===== src/rtl/svc_uart_pkg.sv =====
// Shared UART definitions: receiver FSM state encoding and frame geometry.
// The TX block imports the same package.
package svc_uart_pkg;

  localparam int UART_DATA_BITS = 8;

  typedef enum logic [2:0] {
    IDLE,
    START,
    DATA,
    STOP,
    BREAK
  } uart_rx_state_t;

endpackage


===== src/rtl/svc_sync.sv =====
// Multi-flop synchronizer for a single asynchronous level signal.
// RESET_VAL lets an idle-high line come out of reset without a false edge.
module svc_sync #(
  parameter int   STAGES    = 2,
  parameter logic RESET_VAL = 1'b1
) (
  input  logic clk,
  input  logic rst,
  input  logic d_i,
  output logic q_o
);

  logic [STAGES-1:0] sync_q;

  always_ff @(posedge clk or posedge rst) begin
    if (rst) begin
      sync_q <= {STAGES{RESET_VAL}};
    end else begin
      sync_q <= {sync_q[STAGES-2:0], d_i};
    end
  end

  assign q_o = sync_q[STAGES-1];

endmodule


===== src/rtl/svc_uart_rx.sv =====
// 8N1 UART receiver: oversamples the synchronized line at the clock rate,
// samples mid-bit, and hands complete bytes out over a valid/ready holding register.
module svc_uart_rx
  import svc_uart_pkg::*;
#(
  parameter int CLOCK_FREQ = 25_000_000,
  parameter int BAUD_RATE  = 115_200
) (
  input  logic                      clk,
  input  logic                      rst,
  input  logic                      urx_rx,
  output logic                      urx_valid,
  output logic [UART_DATA_BITS-1:0] urx_data,
  input  logic                      urx_ready,
  output logic                      urx_frame_err,
  output logic                      urx_overrun
);

  localparam int CLKS_PER_BIT = CLOCK_FREQ / BAUD_RATE;
  localparam int CNT_W        = $clog2(CLKS_PER_BIT);
  localparam int IDX_W        = $clog2(UART_DATA_BITS);

  localparam logic [CNT_W-1:0] HALF_LAST = CNT_W'(CLKS_PER_BIT / 2 - 1);
  localparam logic [CNT_W-1:0] BIT_LAST  = CNT_W'(CLKS_PER_BIT - 1);
  localparam logic [IDX_W-1:0] IDX_LAST  = IDX_W'(UART_DATA_BITS - 1);

  // Fewer than 4 clocks per bit leaves no usable mid-bit sample point.
  generate
    if (CLKS_PER_BIT < 4) begin : g_bad_rate
      $error("svc_uart_rx: CLKS_PER_BIT must be >= 4");
    end
  endgenerate

  logic rx_s;

  svc_sync #(
    .STAGES   (2),
    .RESET_VAL(1'b1)
  ) u_sync (
    .clk(clk),
    .rst(rst),
    .d_i(urx_rx),
    .q_o(rx_s)
  );

  uart_rx_state_t            state_q, state_d;
  logic [CNT_W-1:0]          cnt_q, cnt_d;
  logic [IDX_W-1:0]          idx_q, idx_d;
  logic [UART_DATA_BITS-1:0] shift_q, shift_d;
  logic [UART_DATA_BITS-1:0] data_q, data_d;
  logic                      valid_q, valid_d;
  logic                      frame_err_q, frame_err_d;
  logic                      overrun_q, overrun_d;
  logic                      stop_ok;
  logic                      accept;

  always_ff @(posedge clk or posedge rst) begin
    if (rst) begin
      state_q     <= IDLE;
      cnt_q       <= '0;
      idx_q       <= '0;
      shift_q     <= '0;
      data_q      <= '0;
      valid_q     <= 1'b0;
      frame_err_q <= 1'b0;
      overrun_q   <= 1'b0;
    end else begin
      state_q     <= state_d;
      cnt_q       <= cnt_d;
      idx_q       <= idx_d;
      shift_q     <= shift_d;
      data_q      <= data_d;
      valid_q     <= valid_d;
      frame_err_q <= frame_err_d;
      overrun_q   <= overrun_d;
    end
  end

  always_comb begin
    state_d     = state_q;
    cnt_d       = cnt_q;
    idx_d       = idx_q;
    shift_d     = shift_q;
    data_d      = data_q;
    valid_d     = valid_q;
    frame_err_d = 1'b0;
    overrun_d   = 1'b0;
    stop_ok     = 1'b0;
    accept      = valid_q && urx_ready;

    case (state_q)
      IDLE: begin
        if (!rx_s) begin
          state_d = START;
          cnt_d   = '0;
        end
      end
      START: begin
        if (cnt_q == HALF_LAST) begin
          cnt_d = '0;
          // Line back high at mid start bit: treat as a glitch.
          if (rx_s) begin
            state_d = IDLE;
          end else begin
            state_d = DATA;
            idx_d   = '0;
          end
        end else begin
          cnt_d = cnt_q + CNT_W'(1);
        end
      end
      DATA: begin
        if (cnt_q == BIT_LAST) begin
          cnt_d   = '0;
          shift_d = {rx_s, shift_q[UART_DATA_BITS-1:1]};
          if (idx_q == IDX_LAST) begin
            state_d = STOP;
          end else begin
            idx_d = idx_q + IDX_W'(1);
          end
        end else begin
          cnt_d = cnt_q + CNT_W'(1);
        end
      end
      STOP: begin
        if (cnt_q == BIT_LAST) begin
          cnt_d = '0;
          // Leaving at mid stop bit lets a gapless next start be caught.
          if (rx_s) begin
            stop_ok = 1'b1;
            state_d = IDLE;
          end else begin
            frame_err_d = 1'b1;
            state_d     = BREAK;
          end
        end else begin
          cnt_d = cnt_q + CNT_W'(1);
        end
      end
      BREAK: begin
        if (rx_s) begin
          state_d = IDLE;
        end
      end
      default: begin
        state_d = IDLE;
      end
    endcase

    if (stop_ok) begin
      if (!valid_q || accept) begin
        data_d  = shift_q;
        valid_d = 1'b1;
      end else begin
        overrun_d = 1'b1;
      end
    end else if (accept) begin
      valid_d = 1'b0;
    end
  end

  assign urx_valid     = valid_q;
  assign urx_data      = data_q;
  assign urx_frame_err = frame_err_q;
  assign urx_overrun   = overrun_q;

endmodule


===== config.mk =====
export PLATFORM = ihp-sg13g2
export DESIGN_NAME = svc_uart_rx
export DESIGN_NICKNAME = d
export VERILOG_FILES = /design/src/rtl/svc_uart_pkg.sv /design/src/rtl/svc_sync.sv /design/src/rtl/svc_uart_rx.sv
export SDC_FILE = /design/constraint.sdc
export NUM_CORES = 1
export LEC_CHECK = 0
export BUFFER_PORTS_ARGS = -buffer_cell sg13g2_buf_2
export CORE_MARGIN = 22
export CORE_UTILIZATION = 50
export DETAILED_ROUTE_END_ITERATION = 8
export GPL_TIMING_DRIVEN = 0
export PLACE_DENSITY = 0.78
export SETUP_SLACK_MARGIN = 0.2
export SYNTH_ARGS = -nofsm -noshare
export SYNTH_HDL_FRONTEND = slang
export SYNTH_SLANG_ARGS = --single-unit

===== constraint.sdc =====
create_clock -name clk -period 1.1 [get_ports clk]
set_input_delay 0.22 -clock clk [delete_from_list [all_inputs] [get_ports clk]]
set_output_delay 0.22 -clock clk [all_outputs]
set_load 0.005 [all_outputs]

### After elaboration in Yosys (flattened, before gate mapping)

Cells that the tools add are included.

| cells by class | value |
|---|---|
| mux-type cells | 29 |
| equal/unequal tests | 16 |
| reduce and logical (&&, ||, !) cells | 14 |
| $add $sub $neg | 2 |

Operator list:

| kind | count |
|---|---|
| two-way mux 3 bit | 11 |
| two-way mux 8 bit | 3 |
| case mux 8 bit (3 select lines) | 1 |
| case mux 3 bit (5 select lines) | 1 |
| inequality test 2 bit, second input constant | 7 |
| two-way mux 1 bit | 11 |
| adder 8 x 1 -> 8 bit, second input constant | 1 |
| == test 8 x 7 -> 1 bit, second input constant | 1 |
| == test 8 bit, second input constant | 1 |
| AND reduction 2 bit | 4 |
| == test 3 x 2 -> 1 bit, second input constant | 2 |
| == test 3 bit, second input constant | 2 |
| case mux 3 bit (2 select lines) | 1 |
| AND reduction 6 bit | 1 |
| AND reduction 5 bit | 1 |
| inequality test 2 x 1 -> 1 bit, second input constant | 2 |
| nonzero test 2 bit | 2 |
| adder 3 x 1 -> 3 bit, second input constant | 1 |
| == test 3 x 1 -> 1 bit, second input constant | 1 |
| logical NOT 3 bit | 1 |
| nonzero test 3 bit | 1 |
| two-way mux 2 bit | 1 |
| OR reduction 2 bit | 1 |
| logical AND 1 bit | 1 |
| 2 further kinds | 2 |

| word-level totals | value |
|---|---|
| output and inout port bits | 11 |
| input bits | 4 |
| logic and storage cells | 70 |
| register bits after elaboration | 35 |

### Logic depth before layout (Yosys ltp)

Gate-level depths: netlist of the first run.

| logic depth | value |
|---|---|
| depth after elaboration | 5 |
| depth in mapped cells | 7 |
| gate-level depth less buffers | 5 |

### Cells and area by module

A second synthesis of the first run with hierarchy kept.

| unflattened totals | value |
|---|---|
| cell total of the unflattened synthesis | 166 |
| area total of the unflattened synthesis | 3086.2 um^2 |

By module, submodules not included:

| module | cells each | area each (um^2) | instances | sequential area each (um^2) |
|---|---|---|---|---|
| svc_uart_rx | 161 | 2966.4 | 1 | 1616.6 |
| svc_sync | 5 | 119.8 | 1 | 98.0 |

### Least setup slack after synthesis of the first run

No wires, ideal clock.

| path | value |
|---|---|
| path kind | reg2reg |
| start | register cnt_q[1] |
| end | register shift_q[0] |
| slack | -25 ps |
| clock period less this slack | 1125 ps |
| required time | 977 ps |
| path buffers | 1 |
| data arrival time | 1002 ps |
| cell stages (with the launch flop) | 6 |
| setup time | 123 ps |
| cells stage by stage | dfrbpq_1 -> or2_1 -> nor4_2 -> and2_1 -> buf_8 -> mux2_2 |

| between the ends | value |
|---|---|
| cells in the longest elaborated chain, start to end | 2 |

RTL lines:

| item | line | RTL |
|---|---|---|
| from (decl) | svc_uart_rx.sv:47 | `logic [CNT_W-1:0] cnt_q, cnt_d;` |
| from (signal assigned) | svc_uart_rx.sv:69 | `cnt_q <= cnt_d;` |
| == test 8 bit | svc_uart_rx.sv:113 | `if (cnt_q == BIT_LAST) begin` |
| AND reduction 2 bit (no line) | - |  |
| to (signal assigned) | svc_uart_rx.sv:71 | `shift_q <= shift_d;` |
| to (decl) | svc_uart_rx.sv:49 | `logic [UART_DATA_BITS-1:0] shift_q, shift_d;` |

Every way passes these cells.
A chain may end at the register's enable or synchronous reset.

### Worst setup path after layout of the first run

| path | value |
|---|---|
| start | register cnt_q[2] |
| end | register state_q[0] |

| between the ends | value |
|---|---|
| cells in the longest elaborated chain, start to end | 3 |
| elaborated cells on any way between the ends | 6 |
| those cells by class | eq/ne (5); reduce/logical (1) |

RTL lines:

| item | line | RTL |
|---|---|---|
| == test 8 bit or == test 8 x 7 -> 1 bit (tied branches) | svc_uart_rx.sv:113, svc_uart_rx.sv:126, svc_uart_rx.sv:99 |  |
| inequality test 2 bit (no line) | - |  |
| AND reduction 6 bit (no line) * | - |  |
| to (signal assigned) | svc_uart_rx.sv:68 | `state_q <= state_d;` |
| to (decl) | svc_uart_rx.sv:46 | `uart_rx_state_t state_q, state_d;` |

Mark *: on every way between the ends. The rest lies on a longest branch, timed or not.

==> impl_metrics.yaml, run 1 <==
run:
  cap_viol_max_count: 0
logic_synthesis:
  ys_seq_elements: 35
  synth_flop_cell: "dfrbpq_1"
  synth_cell_types: 29
  yosys.area.top_type: "dfrbpq_1"
  synthTopCellsByArea: "dfrbpq_1 59%, mux2_1 6.2%, mux2_2 3.4%"
  synth_fp_nets: 156
  synth_top_area_share_pct: 58.59
  seq_area_frac_synth_pct: 58.59
  synth_warnings: 1
  synth_most_common_cell: "dfrbpq_1"
  synth_common_cells: "35 x dfrbpq_1, 13 x nand2_1, 11 x inv_1, 11 x nor2_1, 11 x nor3_1"
  synth_area_per_cell_um2: 19.25
  syn_inst: 152
  synth.cell_area_um2: 2927
die:
  start_util_pct: 50.72
  tap_cells: 0
  die_y_um: 120.5
  fp.coreArea_um2: 5770
  rows: 20
  io_pins: 15
  die_area_um2: 14520
  die_w_um: 120.5
grt:
  grt_max_degree: 9
  grt_pass1_wl_um: 8496
  grt_antenna_before_repair: 0
  grt_pass1_vias: 1347
  grtUsageTotal_pct: 5.395
  gr-total-overflow: 0
power:
  leakage_nw: 155.3
  power_density_nw_per_um2: 777.0
  vdd_drop_max_mv: 5.397
clock_tree:
  path_clk_slew_ns: 0.04
  numCtsBuffers: 9
  cts_num_sinks: 35
  cts_hold_buf: 0
  clkLatencyLatePin_ns: 0.21
  cts_buffer_depth: 2
  cts-root-buf: "buf_4"
  cts_tree: "built"
  htreeDepth: 3
worst_setup_path:
  slowest_stage: "or4_2"
  critPathCaptureType: "flip-flop"
  path_buf_inv: 2
  arrival_ns: 1.26
  required_ns: 1.18
  start_kind: "flip-flop"
  cp_max_fo: 3
  max_stage_delay_ns: 0.22
  path_cells: "nand2b_2 > buf_1 > or4_2 > or2_1 > buf_1 > o21ai_1 > a221oi_1"
  path_class: "reg2reg"
  path_delay_family: "simple AND/OR/NAND/NOR gates"
  cp_common_cell: "buf_1"
routing:
  dr.pass1.iters: 4
  routed_wl_um: 5584
  route.detailed.drc: 0
  drtAntennaViolNets: 0
  via_per_inst: 6.217
  wl_per_cell_um: 24.71
  route.vias.total: 1405
  drtIter0Drc: 94
sta:
  holdWs_ns: 0.1071
  final-setup-viol-count: 19
  slew_headroom_pct: 90.62
  worst_slew_pin_slew_ns: 0.2351
  setup_ws_ns: -0.08345
  drv_fanout: 0
  finalHoldViolations: 0
  period_minus_slack_ns: 1.183
  max_freq_ghz: 0.8450
  rsz0062_at_grt: "true"
  drv_slew: 0
  layout_worst_path_cycle_share_pct: 107.6
  fin_skew_ns: 0.004847
cells_and_area:
  diodes: 0
  area_growth_syn_to_layout_pct: 27.96
  fillers: 252
  drive_gt1_share_pct: 34.96
  instances_no_fill: 226
  nNetsFinal: 225
hold_path:
  hold_class: "in2reg"
placement:
  portBuffers: 14
  dp_hpwl_um: 3453
  dp.cells: 174
  place_congestion: 0.4695
outcome:
  violations: "negative setup slack"
  status: "finished, violations left"
[logic make-up after synthesis]
kind of cell | count (synthesis) | synth area share [%]
AND/OR/NAND/NOR | 60 | 18.54
flip-flops | 35 | 58.59
AO/OA/AOI/OAI | 24 | 8.120
buffers and inverters | 16 | 4.154
multiplexers | 15 | 9.610
XOR/XNOR | 2 | 0.9920
[worst reg2reg max path, stage delays in order (launching register included)]
cell      delay (ns)
dfrbpq_2        0.19
nand2b_2        0.13
buf_1           0.08
or4_2           0.22
or2_1           0.15
buf_1           0.08
o21ai_1         0.06
a221oi_1        0.13
[flip-flops by register name (all words and copies together), names as in the netlist]
name / count
cnt_q: 8
urx_overrun: 1
urx_data: 8
idx_q: 3
urx_valid: 1
urx_frame_err: 1
state_q: 3
shift_q: 8
u_sync.sync_q: 2
[area by class of cell]
cell class	instances	area (um^2)	area share, %
Clock inverter	5	27.22	0.7267
Clock buffer	11	145.2	3.876
Inverter	11	63.50	1.696
Buffer	5	65.32	1.744
Sequential cell	35	1729	46.17
Timing Repair Buffer	58	511.7	13.66
Multi-Input combinational cell	101	1203	32.12
[path summary, 6_finish.rpt]
kind                       cells after the start        startpoint          endpoint  slack (ns)
max                                            7          cnt_q[2]        state_q[0]       -0.08
min                                            2            urx_rx  u_sync.sync_q[0]        0.11
max reg2reg                                    7          cnt_q[2]        state_q[0]       -0.08
min reg2reg                                    0  u_sync.sync_q[0]  u_sync.sync_q[1]        0.20
max in group asynchronous                      5               rst        shift_q[1]        0.30
min in group asynchronous                      3               rst       urx_data[0]        0.32
[per-stage QoR]
step | setup WS (ns) | setup TNS (ns) | utilization, % | power [W] | area [um^2]
after floorplan | -0.005701 | -0.02850 | - | 0.002113 | 2961
after global placement | -0.1181 | -1.626 | 53.52 | 0.002149 | 3088
after detailed placement | -0.1525 | -3.362 | 54.53 | 0.002171 | 3146
after CTS | -0.001370 | -0.001407 | 63.24 | 0.002879 | 3649
after global routing | -0.1416 | -2.910 | 64.91 | 0.003009 | 3745
final | -0.08345 | -0.7464 | 64.91 | 0.002910 | 3745
[routing by layer]
metal | part of all wire [%] | wire, um | global-route usage (%) | up-vias
Metal1 | - | - | - | 697
Metal2 | 55 | 3087 | 15.16 | 642
Metal3 | 37 | 2092 | 7.233 | 66
Metal4 | 7.3 | 405 | 0.3031 | 0
Metal5 | 0 | 0 | 0 | -
[placed cells by master (no fill, tap or decap), types with 2 or more instances in the layout]
master    netlist  routed
nor2_1         11      10
buf_4           1      10
dfrbpq_2        0       8
inv_2           0       2
a21o_1          2       2
buf_2           1      26
buf_8           1       4
o21ai_1        10      10
nand2b_2        1       2
mux2_1         10      10
nand3_1         4       4
a21oi_1         9       6
or4_2           2       2
nor3_2          0       9
nand2_1        13      10
and2_1          3       3
dfrbpq_1       35      27
or2_1           6       6
mux2_2          5       5
nor4_2          1       2
nand2_2         1       4
inv_1          11      14
buf_1           2      34
nand2b_1        3       2
a21oi_2         1       4
nor3_1         11       2
nand4_1         2       2
[power breakdown]
group          total [W]  internal (W)  switching [W]
sequential       0.00194       0.00187      0.0000657
clock           0.000629      0.000333       0.000295
combinational   0.000341      0.000159       0.000183
total            0.00291       0.00237       0.000543
[timing repair]
action                     in CTS  in global routing
setup endpoints to repair      33                 41
pin swaps                      16                 12
hold endpoints to repair        0                  0
gates resized for setup        26                  8
setup buffers                  28                  8
(Power assumes the default switching activity.)
==> run 2, diff against run 1 <==
--- a/config.mk
+++ b/config.mk
@@ -6,12 +6,15 @@
 export NUM_CORES = 1
 export LEC_CHECK = 0
 export BUFFER_PORTS_ARGS = -buffer_cell sg13g2_buf_2
+export CELL_PAD_IN_SITES_DETAIL_PLACEMENT = 1
+export CELL_PAD_IN_SITES_GLOBAL_PLACEMENT = 2
 export CORE_MARGIN = 22
-export CORE_UTILIZATION = 50
+export CORE_UTILIZATION = 37
 export DETAILED_ROUTE_END_ITERATION = 8
 export GPL_TIMING_DRIVEN = 0
-export PLACE_DENSITY = 0.78
+export PLACE_DENSITY_LB_ADDON = 0.08
 export SETUP_SLACK_MARGIN = 0.2
 export SYNTH_ARGS = -nofsm -noshare
 export SYNTH_HDL_FRONTEND = slang
 export SYNTH_SLANG_ARGS = --single-unit
+export TNS_END_PERCENT = 30
==> impl_metrics.yaml, run 2 (synthesis gave the netlist of run 1 again) <==
die:
  tap_cells: 0
  start_util_pct: 37.91
  rows: 23
  die_y_um: 132.9
  die_w_um: 132.9
  fp.coreArea_um2: 7720
  io_pins: 15
  die_area_um2: 17670
hold_path:
  hold_class: "in2reg"
worst_setup_path:
  arrival_ns: 1.22
  critPathCaptureType: "flip-flop"
  path_buf_inv: 2
  cp_max_fo: 8
  path_cells: "or2_1 > nor4_2 > buf_8 > and2_1 > buf_8 > mux2_2"
  path_class: "reg2reg"
  start_kind: "flip-flop"
  max_stage_delay_ns: 0.20
  required_ns: 1.20
  path_delay_family: "simple AND/OR/NAND/NOR gates"
  slowest_stage: "dfrbpq_2"
  cp_common_cell: "buf_8"
sta:
  layout_worst_path_cycle_share_pct: 102.0
  worst_slew_pin_slew_ns: 0.2255
  max_freq_ghz: 0.8912
  period_minus_slack_ns: 1.122
  fin_skew_ns: 0.006361
  drv_slew: 0
  rsz0062_at_grt: "true"
  finalHoldViolations: 0
  drv_fanout: 0
  final-setup-viol-count: 12
  slew_headroom_pct: 91.01
  setup_ws_ns: -0.02213
cells_and_area:
  drive_gt1_share_pct: 35.92
  instances_no_fill: 206
  fillers: 531
  nNetsFinal: 205
  layout_common_cells: "27 x dfrbpq_1, 20 x buf_2, 18 x buf_1"
  fin_area_um2: 3603
  mostFrequentLayoutCell: "dfrbpq_1"
  area_growth_syn_to_layout_pct: 23.12
  diodes: 0
outcome:
  status: "finished, violations left"
  violations: "negative setup slack"
grt:
  gr-total-overflow: 0
  grt_antenna_before_repair: 0
  grt_pass1_wl_um: 8496
  grtUsageTotal_pct: 4.383
  grt_pass1_vias: 1295
  grt_max_degree: 9
power:
  p_sw_w: 0.0005360
  power_frac_seq_pct: 67.9
  switching_share_pct: 18.61
  power_density_nw_per_um2: 799.4
  power.share.clock_pct: 22.3
  vdd_drop_max_mv: 4.617
  internal_power_w: 0.002344
  leakage_nw: 256.4
  power_frac_comb_pct: 9.8
  finalPower_w: 0.002881
routing:
  dr.pass1.iters: 4
  drtIter0Drc: 54
  route.vias.total: 1228
  dr_wl_metal3_um: 2207
  metal2_length_um: 3067
  route.detailed.drc: 0
  routed_wl_um: 5338
  drtAntennaViolNets: 0
  metal4WireLength_um: 63
  wl_per_cell_um: 25.91
  via_per_inst: 5.961
placement:
  dp_hpwl_um: 3794
  place_congestion: 0.4683
  portBuffers: 14
  post-place-ws_ns: -0.1985
  dp.cells: 173
  placed_area_um2: 3124
clock_tree:
  cts_num_sinks: 35
  htreeDepth: 3
  path_clk_slew_ns: 0.04
  cts_tree: "built"
  cts_buffer_depth: 2
  clkLatencyLatePin_ns: 0.22
  cts-root-buf: "buf_4"
  cts_hold_buf: 0
  numCtsBuffers: 9
run:
  cap_viol_max_count: 0
## run 2: final cells by class
cell class / instances / area [um^2] / area share (%)
timing repair buffer: 38 / 370.1 / 10.27
multi-input combinational: 101 / 1194 / 33.13
sequential: 35 / 1729 / 47.99
clock inverter: 5 / 27.22 / 0.7553
clock buffer: 11 / 145.2 / 4.028
inverter: 11 / 63.50 / 1.762
buffer: 5 / 74.39 / 2.064
## run 2: metal layers
layer,vias up,global-route usage (%),share of wire (%)
Metal1,653,-,-
Metal2,562,11.57,57
Metal3,13,6.595,41
Metal4,0,0,1.2
Metal5,-,0,0
## run 2: path summary, 6_finish.rpt
path	startpoint	to	slack, ns	depth (start not counted)
max	cnt_q[0]	shift_q[6]	-0.02	6
min in group asynchronous	rst	cnt_q[0]	0.42	3
max in group asynchronous	rst	shift_q[6]	0.35	4
min	urx_rx	u_sync.sync_q[0]	0.10	2
max reg2reg	cnt_q[0]	shift_q[6]	-0.02	6
min reg2reg	u_sync.sync_q[0]	u_sync.sync_q[1]	0.20	0
## run 2: worst reg2reg max path: cells and delay by family (launching register included)
| family | cells | stage delay [ns] |
|---|---|---|
| flops | 1 | 0.20 |
| buf+inv | 2 | 0.21 |
| mux | 1 | 0.17 |
| simple gates | 3 | 0.41 |
## run 2: timing repair
| action | in CTS | in global routing |
|---|---|---|
| gates resized for setup | 22 | 7 |
| pin swaps | 19 | 14 |
| setup buffers | 8 | 9 |
| endpoints found under the setup margin | 33 | 33 |
| cloned | 0 | 0 |
## run 2: power by group through the flow
| stage | clock network, W | registers (W) | logic, W |
|---|---|---|---|
| after CTS | 0.000676 | 0.00195 | 0.000235 |
| after floorplan | 0 | 0.00195 | 0.000158 |
| after detailed placement | 0 | 0.00197 | 0.000198 |
| final | 0.000643 | 0.00195 | 0.000283 |
| after global placement | 0 | 0.00197 | 0.000183 |
| after global routing | 0.000734 | 0.00196 | 0.000311 |
## run 2: stage by stage
| stage | setup TNS (ns) | utilization, % | hold slack, ns |
|---|---|---|---|
| 4_1_cts | -0.04896 | 45.22 | 0.08917 |
| 5_1_grt | -1.115 | 46.67 | 0.07907 |
| 2_1_floorplan | -0.05807 | - | 0.1836 |
| 3_3_place_gp | -3.116 | 39.81 | 0.1858 |
| 6_report | -0.1264 | 46.67 | 0.1025 |
| 3_5_place_dp | -4.396 | 40.47 | 0.1883 |
==> run 3, diff against run 2 <==
--- a/config.mk
+++ b/config.mk
@@ -6,13 +6,13 @@
 export NUM_CORES = 1
 export LEC_CHECK = 0
 export BUFFER_PORTS_ARGS = -buffer_cell sg13g2_buf_2
-export CELL_PAD_IN_SITES_DETAIL_PLACEMENT = 1
-export CELL_PAD_IN_SITES_GLOBAL_PLACEMENT = 2
+export CELL_PAD_IN_SITES_DETAIL_PLACEMENT = 0
+export CELL_PAD_IN_SITES_GLOBAL_PLACEMENT = 1
 export CORE_MARGIN = 22
-export CORE_UTILIZATION = 37
+export CORE_UTILIZATION = 43
 export DETAILED_ROUTE_END_ITERATION = 8
 export GPL_TIMING_DRIVEN = 0
-export PLACE_DENSITY_LB_ADDON = 0.08
+export PLACE_DENSITY_LB_ADDON = 0.1
 export SETUP_SLACK_MARGIN = 0.2
 export SYNTH_ARGS = -nofsm -noshare
 export SYNTH_HDL_FRONTEND = slang
==> constraint.sdc (replaced) <==
create_clock -name clk -period 1.1 [get_ports clk]
set_input_delay 0.11 -clock clk [delete_from_list [all_inputs] [get_ports clk]]
set_output_delay 0.11 -clock clk [all_outputs]
set_load 0.005 [all_outputs]
==> impl_metrics.yaml, run 3 (synthesis gave the netlist of run 1 again) <==
power:
  vdd_drop_max_mv: 5.428
  leakage_nw: 200.2
  finalPower_w: 0.002893
  power_density_nw_per_um2: 789.4
sta:
  drv_slew: 0
  drv_fanout: 0
  period_minus_slack_ns: 1.174
  layout_worst_path_cycle_share_pct: 106.7
  max_freq_ghz: 0.8519
  finalHoldViolations: 0
  holdWs_ns: 0.08785
  fin_skew_ns: 0.005315
  setup_ws_ns: -0.07381
  rsz0062_at_grt: "true"
  final-setup-viol-count: 19
  worst_slew_pin_slew_ns: 0.2463
  slew_headroom_pct: 90.18
grt:
  grt_pass1_wl_um: 7804
  gr-total-overflow: 0
  grt_pass1_vias: 1271
  grt_antenna_before_repair: 0
  grt_max_degree: 9
  grtUsageTotal_pct: 4.623
outcome:
  violations: "negative setup slack"
  status: "finished, violations left"
worst_setup_path:
  path_class: "reg2reg"
  required_ns: 1.21
  arrival_ns: 1.28
  reg2reg_depth: 6
  critPathCaptureType: "flip-flop"
  start_kind: "flip-flop"
  cp_max_fo: 8
die:
  die_w_um: 126.5
  die_y_um: 126.5
  die_area_um2: 16000
  io_pins: 15
  tap_cells: 0
  start_util_pct: 44.92
  fp.coreArea_um2: 6516
  rows: 21
routing:
  wl_per_cell_um: 25.10
  route.detailed.drc: 0
  drtAntennaViolNets: 0
  via_per_inst: 6.098
  drtIter0Drc: 48
  routed_wl_um: 5145
  dr.pass1.iters: 4
  dr_wl_metal3_um: 2080
  route.vias.total: 1250
  metal4WireLength_um: 239
  metal2_length_um: 2825
clock_tree:
  clkLatencyLatePin_ns: 0.23
  path_clk_slew_ns: 0.04
  cts_num_sinks: 35
  cts_tree: "built"
  htreeDepth: 3
  cts-root-buf: "buf_4"
  numCtsBuffers: 9
  cts_buffer_depth: 2
run:
  cap_viol_max_count: 0
placement:
  post-place-ws_ns: -0.1556
  dp_hpwl_um: 3290
  portBuffers: 14
  place_congestion: 0.4625
cells_and_area:
  area_growth_syn_to_layout_pct: 25.23
  drive_gt1_share_pct: 37.07
  mostFrequentLayoutCell: "dfrbpq_1"
  regArea_um2: 1729
  multi_input_area_um2: 1228
  diodes: 0
  fillers: 353
  layout_common_cells: "27 x dfrbpq_1, 18 x buf_2, 18 x buf_1"
  nNetsFinal: 204
hold_path:
  hold_class: "in2reg"
  holdPathStages: 3
run 3: cell count changes in the layout (fill, tap and decap cells not counted), sizes merged:
cell         previous run  this run
dlygate4sd3             0         1
buf                    54        52
run 3: power breakdown:
group | switching (W) | total, W | internal (W)
clock | 0.000314 | 0.000648 | 0.000333
combinational | 0.000148 | 0.000284 | 0.000136
sequential | 0.0000871 | 0.00196 | 0.00187
total | 0.000550 | 0.00289 | 0.00234
run 3: timing repair:
action | in CTS | in global routing
resized for setup | 21 | 17
pin swaps | 17 | 14
setup buffers | 6 | 9
hold buffers | 1 | 0
hold endpoints to repair | 1 | 0
setup endpoints to repair | 33 | 41
run 3: final cells by class:
cell class | count | area share (%)
plain buffers | 5 | 2.426
clock buffers | 11 | 3.960
clock inverters | 5 | 0.7426
inverters | 11 | 1.683
multi-input cells | 101 | 33.51
flip-flops and latches | 35 | 47.18
repair buffers | 37 | 10.50
run 3: path summary, 6_finish.rpt:
kind / start / to / slack (ns)
min: urx_ready / urx_overrun / 0.09
min reg2reg: u_sync.sync_q[0] / u_sync.sync_q[1] / 0.19
min in group asynchronous: rst / cnt_q[5] / 0.35
max reg2reg: cnt_q[0] / shift_q[4] / -0.07
max in group asynchronous: rst / urx_data[3] / 0.33
max: cnt_q[0] / shift_q[4] / -0.07
run 3: per-layer routing:
metal	global-route usage, %	vias to the layer above	part of all wire, %
Metal3	6.866	35	40
Metal5	0	-	0
Metal4	0.4748	0	4.6
Metal2	11.84	560	55
Metal1	-	655	-
run 3: critical path, stage by stage (launching register included):
cell	delay, ns
dfrbpq_2	0.20
or2_1	0.14
nor4_2	0.16
buf_2	0.16
and2_1	0.12
buf_8	0.10
mux2_2	0.18
run 3: metrics by stage:
stage          setup TNS (ns)  instance area, um^2  utilization (%)  instances
6_report              -0.9431                 3665            56.25        205
5_1_grt                -2.045                 3665            56.25        205
4_1_cts             -0.006252                 3478            53.38        196
3_5_place_dp           -3.015                 3130            48.04        173
3_3_place_gp           -5.841                 3079            47.26        166
2_1_floorplan        -0.05382                 2952                -        152
